`src/rtl/bram_stream_writer.sv`:
```
`default_nettype none
// ============================================================================
//  Module      : bram_stream_writer
//  Description : Writes a counted burst of valid/ready stream words into BRAM
//                port A at consecutive (wrapping) addresses, then pulses done.
//  Revision    : 1.0  initial release
// ============================================================================
module bram_stream_writer #(
    parameter int ADDR_W = 16,
    parameter int DATA_W = 16
) (
    input  logic              clk,
    input  logic              rst,
    input  logic              start,
    input  logic [ADDR_W-1:0] base_addr,
    input  logic [ADDR_W-1:0] len,
    input  logic              abort,
    input  logic              s_valid,
    input  logic [DATA_W-1:0] s_data,
    output logic              s_ready,
    output logic              bram_ena,
    output logic              bram_wea,
    output logic [ADDR_W-1:0] bram_addra,
    output logic [DATA_W-1:0] bram_dina,
    output logic              busy,
    output logic              done,
    output logic              aborted,
    output logic [ADDR_W-1:0] words_left
);

    typedef enum logic [1:0] {
        S_IDLE  = 2'd0,
        S_WRITE = 2'd1,
        S_DONE  = 2'd2
    } state_t;

    state_t            state_q, state_d;
    logic [ADDR_W-1:0] addr_q, addr_d;
    logic [ADDR_W-1:0] words_left_q, words_left_d;
    logic              bram_ena_q, bram_ena_d;
    logic [ADDR_W-1:0] bram_addra_q, bram_addra_d;
    logic [DATA_W-1:0] bram_dina_q, bram_dina_d;
    logic              busy_q, busy_d;
    logic              done_q, done_d;
    logic              aborted_q, aborted_d;

    always_comb begin
        state_d      = state_q;
        addr_d       = addr_q;
        words_left_d = words_left_q;
        bram_ena_d   = 1'b0;
        bram_addra_d = bram_addra_q;
        bram_dina_d  = bram_dina_q;
        busy_d       = 1'b0;
        done_d       = 1'b0;
        aborted_d    = 1'b0;

        case (state_q)
            S_IDLE: begin
                if (start) begin
                    busy_d = 1'b1;
                    if (len != '0) begin
                        state_d      = S_WRITE;
                        addr_d       = base_addr;
                        words_left_d = len;
                    end else begin
                        state_d = S_DONE;
                        done_d  = 1'b1;
                    end
                end
            end
            S_WRITE: begin
                busy_d = 1'b1;
                // abort wins over a same-cycle handshake; that word is discarded
                if (abort) begin
                    state_d      = S_IDLE;
                    busy_d       = 1'b0;
                    aborted_d    = 1'b1;
                    words_left_d = '0;
                end else if (s_valid) begin
                    bram_ena_d   = 1'b1;
                    bram_addra_d = addr_q;
                    bram_dina_d  = s_data;
                    addr_d       = addr_q + ADDR_W'(1);
                    words_left_d = words_left_q - ADDR_W'(1);
                    if (words_left_q == ADDR_W'(1)) begin
                        state_d = S_DONE;
                        done_d  = 1'b1;
                    end
                end
            end
            S_DONE: begin
                state_d      = S_IDLE;
                words_left_d = '0;
            end
            default: begin
                state_d      = S_IDLE;
                words_left_d = '0;
            end
        endcase
    end

    always_ff @(posedge clk) begin
        if (rst) begin
            state_q      <= S_IDLE;
            addr_q       <= '0;
            words_left_q <= '0;
            bram_ena_q   <= 1'b0;
            bram_addra_q <= '0;
            bram_dina_q  <= '0;
            busy_q       <= 1'b0;
            done_q       <= 1'b0;
            aborted_q    <= 1'b0;
        end else begin
            state_q      <= state_d;
            addr_q       <= addr_d;
            words_left_q <= words_left_d;
            bram_ena_q   <= bram_ena_d;
            bram_addra_q <= bram_addra_d;
            bram_dina_q  <= bram_dina_d;
            busy_q       <= busy_d;
            done_q       <= done_d;
            aborted_q    <= aborted_d;
        end
    end

    // Writes are the only port-A operation, so write enable tracks enable.
    assign s_ready    = (state_q == S_WRITE);
    assign bram_ena   = bram_ena_q;
    assign bram_wea   = bram_ena_q;
    assign bram_addra = bram_addra_q;
    assign bram_dina  = bram_dina_q;
    assign busy       = busy_q;
    assign done       = done_q;
    assign aborted    = aborted_q;
    assign words_left = words_left_q;

endmodule
`default_nettype wire

```
`config.mk`:
```
export PLATFORM = asap7
export DESIGN_NAME = bram_stream_writer
export DESIGN_NICKNAME = d
export VERILOG_FILES = /design/src/rtl/bram_stream_writer.sv
export SDC_FILE = /design/constraint.sdc
export NUM_CORES = 1
export LEC_CHECK = 0
export BUFFER_PORTS_ARGS = -buffer_cell BUFx2_ASAP7_75t_R
export CAP_MARGIN = 20
export CORE_AREA = 1.2 1.2 9 16.8
export CORNER = WC
export DETAILED_ROUTE_END_ITERATION = 12
export DIE_AREA = 0 0 10.2 18
export PLACE_DENSITY = 0.76
export SYNTH_ARGS = -nofsm -noshare
export SYNTH_HDL_FRONTEND = slang
export SYNTH_SLANG_ARGS = --single-unit
```
`constraint.sdc`:
```
# times in ps, capacitances in fF
create_clock -name clk -period 1510 [get_ports clk]
set_input_delay 453 -clock clk [delete_from_list [all_inputs] [get_ports clk]]
set_output_delay 453 -clock clk [all_outputs]
set_load 1 [all_outputs]
```
==> results of run 1 <==
[per-layer routing]
layer	global-route usage (%)	routed length, µm
M6	0	0
M4	2.29	118
M5	4.20	79
M2	15.6	404
M3	19.9	723
M7	0	0
[kinds of logic after synthesis]
group / Yosys count / synth area share (%)
buffers and inverters: 154 / 17.1
and+or+nand+nor: 102 / 16.2
AOI/OAI and AO/OA: 164 / 30.9
DFF: 70 / 34.9
xor gates and xnor gates: 3 / 0.824
[worst max-delay path by stage]
stage	to	slack, ps	cells after the start
2_1_floorplan	words_left[8]	707	8
3_3_place_gp	s_ready	598	6
3_5_place_dp	bram_dina[11]	590	6
4_1_cts	s_ready	487	6
5_1_grt	s_ready	458	6
6_report	s_ready	478	6
[report_power, final]
part	internal (W)	switching, W	total, W
registers	0.0000500	0.00000485	0.0000551
clock network	0.0000164	0.0000150	0.0000314
logic	0.0000180	0.0000179	0.0000364
total	0.0000844	0.0000378	0.000123
[worst max-delay path, delay by kind of cell, from the launching register on]
family	cells	cell delay, ps
and+or+nand+nor	1	29
DFF	1	138
buffers and inverters	5	312
[placed cells by master (no fill, tap or decap), drive strengths merged]
master    n
NAND2    22
AOI221    1
INV      69
DFFHQN   70
AND3     15
OA211    42
OA21     13
XNOR2     3
OR5       3
OAI21    10
AOI211    6
OR3       9
OA22      1
AO22      3
AND5      2
OR2       4
AO21     53
AND2      9
AND4     10
NOR2     18
BUF     123
NAND3     1
AO32     22
AOI21     7
AO221     5
OAI22     1
OR4       9
[state kept, by name (all words and copies together), names as in the netlist]
signal / flops
addr_q: 16
bram_dina: 16
busy: 1
aborted: 1
bram_addra: 16
bram_ena: 1
words_left: 16
state_q: 2
done: 1
[synthesized netlist by cell type (4+ instances only)]
master / number
AND2x2: 9
AND3x1: 15
AND4x1: 10
AO21x1: 53
AO221x1: 5
AO32x1: 22
AOI211x1: 6
AOI21x1: 7
BUFx2: 73
BUFx3: 5
BUFx6f: 4
DFFHQNx1: 70
INVx1: 67
NAND2x1: 22
NOR2x1: 18
OA211x2: 42
OA21x2: 13
OAI21x1: 10
OR2x2: 4
OR3x1: 9
OR4x1: 7
[layout make-up]
class / instances / share of cell area (%)
sequential: 70 / 31.6
clock buffer: 13 / 2.58
clock inverter: 2 / 0.226
inverter: 67 / 4.56
tap: 114 / 5.15
multi-input combinational: 269 / 43.4
timing repair buffer: 110 / 12.4
[metrics by stage]
| stage | instance area [µm²] | total power [W] | std cells | setup WS, ps | util, % |
|---|---|---|---|---|---|
| 5_1_grt | 64.5 | 0.000127 | 645 | 458 | 54.3 |
| 6_report | 64.5 | 0.000123 | 645 | 478 | 54.3 |
| 4_1_cts | 64.5 | 0.000123 | 645 | 487 | 54.3 |
| 3_5_place_dp | 62.7 | 0.0000929 | 630 | 590 | 52.8 |
| 3_3_place_gp | 62.7 | 0.0000925 | 630 | 598 | 52.8 |
| 2_1_floorplan | 58.4 | 0.0000892 | 493 | 707 | - |
==> qor.csv, run 1 <==
metric;value;unit
status;finished, final reports clean;
antenna diode count;0;
most frequent CP cell;BUFx2;
CP Launch Point;state_q[0];
Longest Clk Path Bufs;2;
Die H;18;µm
DRC Markers;0;
Startpoint Class;register;
area delta synth->final;10.5;%
full die area;184;µm²
Seq. cell area;20.4;µm²
DR vias;4535;
PwrDens;1900;nW/µm²
gpl congestion;0.552;
final clock skew;5.83;ps
hold-fix buffers at CTS;0;
TritonCTS clock tree;done;
clock sinks;70;
Peak supply drop;0.574;mV
Syn Area/Cell;0.119;µm²
max incr delay on CP;138;ps
cell area after synthesis;58.4;µm²
reg-to-reg endpoint;bram_dina[1];
R2R cell count;5;
first-pass GRT wire length;2020;µm
row count;57;
crit path DAT;579;ps
Starting Density;49.2;%
Critical Path Sink Type;output pin;
post_cts resized;0;
Slew HR;13.2;%
H-Tree Depth;3;
Worst path slowest cell;DFFHQNx1;
Hold Path End;bram_addra[0];
total gr overflow;0;
Synth area leader;DFFHQNx1;
final hold violations;0;
Setup Fix Bufs, Post-CTS;0;
vias in the first global route;4327;
# IOs;107;
area taken by multi-input logic gates;28.0;µm²
synthesis warning total;1;
Area contributors post-synth;DFFHQNx1 (35%), BUFx2 (9.1%), OA211x2 (8.4%);
Hold WC Path Type;register to register;
DRT Pass-1 Iters;4;
Post-Syn Instances;493;
Yosys top cell area share;34.9;%
minimum clock period after layout;1032;ps
worst endpoint required time;1057;ps
Root Driver;BUFx4;
register area share after synthesis;34.9;%
die width;10.2;µm
flop2flop setup slack;869;ps
Fmax achieved;969;MHz
latest clock arrival within the worst-skew pair;91;ps
clock-pin slew on the worst setup and hold paths;34;ps
Mapped Nets;546;
final-stage net count;580;
Detail Placement HPWL;988;µm
worst r2r src;state_q[0];
Slew @ Worst Pin;278;ps
# setup viols final;0;
DRT iter0 DRCs;131;
Hold Path Depth;1;
TritonCTS buffer count;9;
layout cell share with drive strength beyond 1;37.9;%
port bufs;106;
Fin Setup TNS;0;ps
MaxCap Viol Count;0;
CP max FO;22;
Antenna Nets Post-Route;0;
CORE AREA;119;µm²
flops & latches, synth;70;
Avg WL per Cell;2.06;µm
Hold Path Origin;bram_addra[0];
ys async rst share;0;%
RSZ-0062 raised after global routing;false;
Routed WL;1330;µm
crit share post-route;68.3;%
Synth Flop Type;DFFHQNx1;
Lkg Pwr;768;nW
Layout fillers;677;
Via density;7.03;
critical setup path kind;register to output pin;
gr usage total;8.71;%
largest net degree at the start of global routing;60;
Hold WS;94.4;ps
Pins Over Slew Limit;0;
post-synth cell types;34;
crit-path cells;INVx1 -> NAND2x1 -> BUFx2 -> INVx1 -> BUFx2 -> BUFx2;
Power figures use the tool's default switching activity.
==> run 2, diff against run 1 <==
Settings changed: ABC_AREA from default to 1, CORE_AREA 1.2 1.2 9 16.8 to 1.2 1.2 9.1 17.1, DIE_AREA 0 0 10.2 18 to 0 0 10.3 18.3.
Clock period 1510 ps to 990 ps, I/O delays scaled along.
==> qor.csv, run 2 <==
metric;value;unit
hold-fix buffers at CTS;0;
Fin Setup TNS;0;ps
gr usage total;7.96;%
ys async rst share;0;%
PwrDens;2860;nW/µm²
largest net degree at the start of global routing;36;
Setup Fix Bufs, Post-CTS;0;
register area share after synthesis;33.6;%
final clock skew;6.46;ps
TritonCTS clock tree;done;
max incr delay on CP;102;ps
Synth area leader;DFFHQNx1;
M4 WL;90;µm
minimum clock period after layout;778;ps
CORE AREA;123;µm²
DR vias;4476;
antenna diode count;0;
Via density;6.12;
Synth Flop Type;DFFHQNx1;
CP max FO;18;
Lkg Pwr;849;nW
DRT iter0 DRCs;48;
status;finished, final reports clean;
Die H;18.3;µm
clock-pin slew on the worst setup and hold paths;34;ps
M3 WL post-DR;574;µm
worst endpoint required time;693;ps
DRC Markers;0;
list of most frequent post-synthesis cells;INVx1 (85), OA21x2 (73), DFFHQNx1 (70);
full die area;188;µm²
critical setup path kind;register to output pin;
RSZ-0062 raised after global routing;false;
final-stage net count;663;
worst r2r src;state_q[0];
synthesis warning total;1;
gpl congestion;0.522;
CP Launch Point;state_q[0];
final hold violations;0;
# IOs;107;
post_cts resized;0;
most frequent cells in the layout;BUFx2 (110), INVx1 (83), OA21x2 (73), DFFHQNx1 (70), NOR2x1 (54);
Root Driver;BUFx4;
reg-to-reg endpoint;bram_addra[2];
Yosys top cell area share;33.6;%
MaxCap Viol Count;0;
post-synth cell types;26;
crit path DAT;481;ps
Hold Path Depth;1;
Layout fillers;734;
dpl ws;229;ps
crit share post-route;78.6;%
Area contributors post-synth;DFFHQNx1 (34%), OA21x2 (12%), AOI21x1 (9.6%);
Critical Path Sink Type;output pin;
latest clock arrival within the worst-skew pair;92;ps
TritonCTS buffer count;9;
first-pass GRT wire length;1980;µm
Avg WL per Cell;1.68;µm
area delta synth->final;18.5;%
layout cell share with drive strength beyond 1;36.1;%
Slew @ Worst Pin;260;ps
H-Tree Depth;3;
Setup crit end;s_ready;
Mapped Nets;570;
Startpoint Class;register;
DRT Pass-1 Iters;2;
Antenna Nets Post-Route;0;
Starting Density;49.5;%
Final WS setup;212;ps
Peak supply drop;0.913;mV
flop2flop setup slack;299;ps
Worst path slowest cell;DFFHQNx1;
Post-Syn Instances;517;
Syn Area/Cell;0.117;µm²
Slew HR;18.7;%
Routed WL;1230;µm
M2 wire length;518;µm
crit-path cells;INVx1 -> NAND2x2 -> INVx2 -> BUFx2;
most common cell after layout, fill and taps aside;BUFx2;
flops & latches, synth;70;
cell area after synthesis;60.7;µm²
row count;58;
# setup viols final;0;
Detail Placement HPWL;938;µm
Longest Clk Path Bufs;2;
clock sinks;70;
Fmax achieved;1290;MHz
R2R cell count;6;
Hold WC Path Type;register to register;
vias in the first global route;4234;
cell with the most instances after synthesis;INVx1;
Pins Over Slew Limit;0;
total gr overflow;0;
port bufs;106;
die width;10.3;µm
-- run 2: kinds of logic (layout without fill, tap and decap cells) --
kind of cell | count (synthesis) | count (layout) | share of synthesized area, %
simple gates | 138 | 138 | 21.3
xor+xnor | 9 | 9 | 2.38
compound gates | 187 | 187 | 33.0
flops | 70 | 70 | 33.6
buf+inv | 113 | 211 | 9.75
-- run 2: worst min-delay path by stage --
| stage | endpoint | slack (ps) | from |
|---|---|---|---|
| final | bram_addra[7] | 79 | bram_addra[7] |
| after global routing | bram_addra[7] | 80 | bram_addra[7] |
| after CTS | bram_addra[12] | 79 | bram_addra[12] |
| after detailed placement | bram_addra[12] | 79 | bram_addra[12] |
| after global placement | bram_addra[0] | 78 | bram_addra[0] |
| after floorplan | bram_addra[0] | 76 | bram_addra[0] |
-- run 2: critical path: cells and delay by family, from the launching register on --
kind | cells | cell delay [ps]
flops | 1 | 102
buf+inv | 3 | 202
simple gates | 1 | 83
-- run 2: cell type report --
class,count,area [µm²],share of cell area (%)
Clock inverter,1,0.0729,0.101
Clock buffer,15,1.94,2.70
Inverter,87,3.86,5.37
Multi-Input combinational cell,334,34.4,47.8
Tap cell,116,3.38,4.70
Sequential cell,70,20.4,28.4
Timing Repair Buffer,108,7.87,10.9
-- run 2: metal layers --
layer	vias to the layer above	share of wire (%)	GRT usage [%]
M6	0	0	0
M3	222	47	15.4
M2	2357	42	18.3
M4	50	7.3	2.48
M1	1847	-	-
M5	0	3.8	2.70
M7	-	0	0
-- run 2: stage by stage --
| step | instance area, µm² | total power [W] | std cells | util (%) | hold slack [ps] |
|---|---|---|---|---|---|
| 2_1_floorplan | 60.7 | 0.000144 | 517 | - | 75.6 |
| 6_report | 72.0 | 0.000206 | 731 | 58.7 | 78.6 |
| 3_5_place_dp | 69.9 | 0.000157 | 715 | 57.0 | 79.2 |
| 3_3_place_gp | 69.9 | 0.000156 | 715 | 57.0 | 77.9 |
| 5_1_grt | 72.0 | 0.000213 | 731 | 58.7 | 80.3 |
| 4_1_cts | 72.0 | 0.000207 | 731 | 58.7 | 79.4 |
-- run 2: where the power goes --
part / total, W / internal [W] / leakage [nW] / switching (W)
Sequential: 0.0000842 / 0.0000770 / 188 / 0.00000705
Combinational: 0.0000699 / 0.0000302 / 626 / 0.0000391
Clock: 0.0000518 / 0.0000287 / 35.7 / 0.0000231
==> run 3, diff against run 2 <==
Settings changed: ABC_AREA 1 to 0, CORE_AREA 1.2 1.2 9.1 17.1 to 1.2 1.2 9 16.8, DIE_AREA 0 0 10.3 18.3 to 0 0 10.2 18, PLACE_DENSITY 0.76 to 0.78.
Clock period 990 ps to 635 ps, I/O delays scaled along.
==> qor.csv, run 3 (synthesis results as in run 1) <==
metric;value;unit
status;finished, final reports clean;
post_cts resized;0;
Pins Over Slew Limit;0;
placed cell count;635;
area taken by multi-input logic gates;28.0;µm²
Worst path slowest cell;DFFHQNx1;
RSZ-0062 raised after global routing;false;
Die H;18;µm
antenna diode count;0;
Hold WS;85.2;ps
minimum clock period after layout;595;ps
max incr delay on CP;138;ps
vias in the first global route;4472;
delay-heaviest family, CP;flip-flops;
CP Launch Point;state_q[0];
R2R cell count;6;
Startpoint Class;register;
Lkg Pwr;783;nW
Starting Density;49.2;%
Hold WC Path Type;register to register;
DRT Pass-1 Iters;4;
critical setup path kind;register to output pin;
crit path DAT;404;ps
CP max FO;13;
# IOs;107;
most common cell after layout, fill and taps aside;BUFx2;
total gr overflow;0;
row count;57;
layout cell share with drive strength beyond 1;38.5;%
clock-pin slew on the worst setup and hold paths;35;ps
Hold Path End;bram_addra[0];
Longest Clk Path Bufs;2;
Antenna Nets Post-Route;0;
first-pass GRT wire length;2150;µm
TritonCTS buffer count;9;
flop2flop setup slack;115;ps
area delta synth->final;11.8;%
MaxCap Viol Count;0;
Layout fillers;672;
gr usage total;9.21;%
Slew @ Worst Pin;240;ps
port bufs;106;
Peak supply drop;1.40;mV
Detail Placement HPWL;1050;µm
most frequent cells in the layout;BUFx2 (116), DFFHQNx1 (70), INVx1 (66), AO21x1 (53), OA211x2 (42);
gpl congestion;0.588;
Critical Path Sink Type;output pin;
final clock skew;6.61;ps
hold-fix buffers at CTS;0;
worst endpoint required time;445;ps
Setup Fix Bufs, Post-CTS;0;
# setup viols final;0;
worst r2r src;state_q[0];
clock sinks;70;
TritonCTS clock tree;done;
Non-Filler Instances;651;
Via density;6.98;
Fmax achieved;1680;MHz
largest net degree at the start of global routing;51;
crit share post-route;93.7;%
final hold violations;0;
DRC Markers;0;
CP Buf/Inv Count;3;
Hold Path Origin;bram_addra[0];
utilization after layout;54.9;%
final-stage net count;585;
PwrDens;4690;nW/µm²
die width;10.2;µm
Slew HR;24.9;%
Fin Setup TNS;0;ps
most frequent CP cell;INVx1;
H-Tree Depth;3;
crit-path cells;INVx1 -> NAND2x1 -> INVx1 -> BUFx2;
Avg WL per Cell;2.12;µm
DRT iter0 DRCs;123;
CORE AREA;119;µm²
reg-to-reg endpoint;addr_q[2];
Hold Path Depth;1;
Seq. cell area;20.4;µm²
Routed WL;1380;µm
full die area;184;µm²
Root Driver;BUFx4;
DR vias;4542;
latest clock arrival within the worst-skew pair;93;ps
[run 3: how the worst max path moves through the flow]
stage	to	slack, ps	depth (start not counted)
2_1_floorplan	words_left[8]	94	8
3_3_place_gp	addr_q[11]	52	7
3_5_place_dp	addr_q[2]	45	7
4_1_cts	s_ready	40	4
5_1_grt	s_ready	19	4
6_report	s_ready	40	4
[run 3: layout make-up]
class,instances,share of cell area [%]
Sequential cell,70,31.3
Clock inverter,3,0.380
Inverter,67,4.51
Tap cell,114,5.09
Clock buffer,13,2.97
Timing Repair Buffer,115,12.9
Multi-Input combinational cell,269,42.9
[run 3: metrics by stage]
step / power [W] / cell area (µm²) / setup WS (ps)
final: 0.000306 / 65.3 / 40.1
after global routing: 0.000314 / 65.3 / 19.4
after detailed placement: 0.000222 / 63.1 / 45.2
after global placement: 0.000221 / 63.1 / 52.4
after CTS: 0.000306 / 65.3 / 40.3
after floorplan: 0.000211 / 58.4 / 94.0
[run 3: metal layers]
layer	track usage [%]	wire length [µm]
M5	4.20	82
M3	21.1	760
M6	0	0
M7	0	0
M4	2.90	121
M2	16.2	412
[run 3: report_power, final]
| part | internal [W] | switching, W | total, W |
|---|---|---|---|
| Clock | 0.0000488 | 0.0000389 | 0.0000877 |
| Combinational | 0.0000433 | 0.0000439 | 0.0000877 |
| Sequential | 0.000119 | 0.0000118 | 0.000131 |
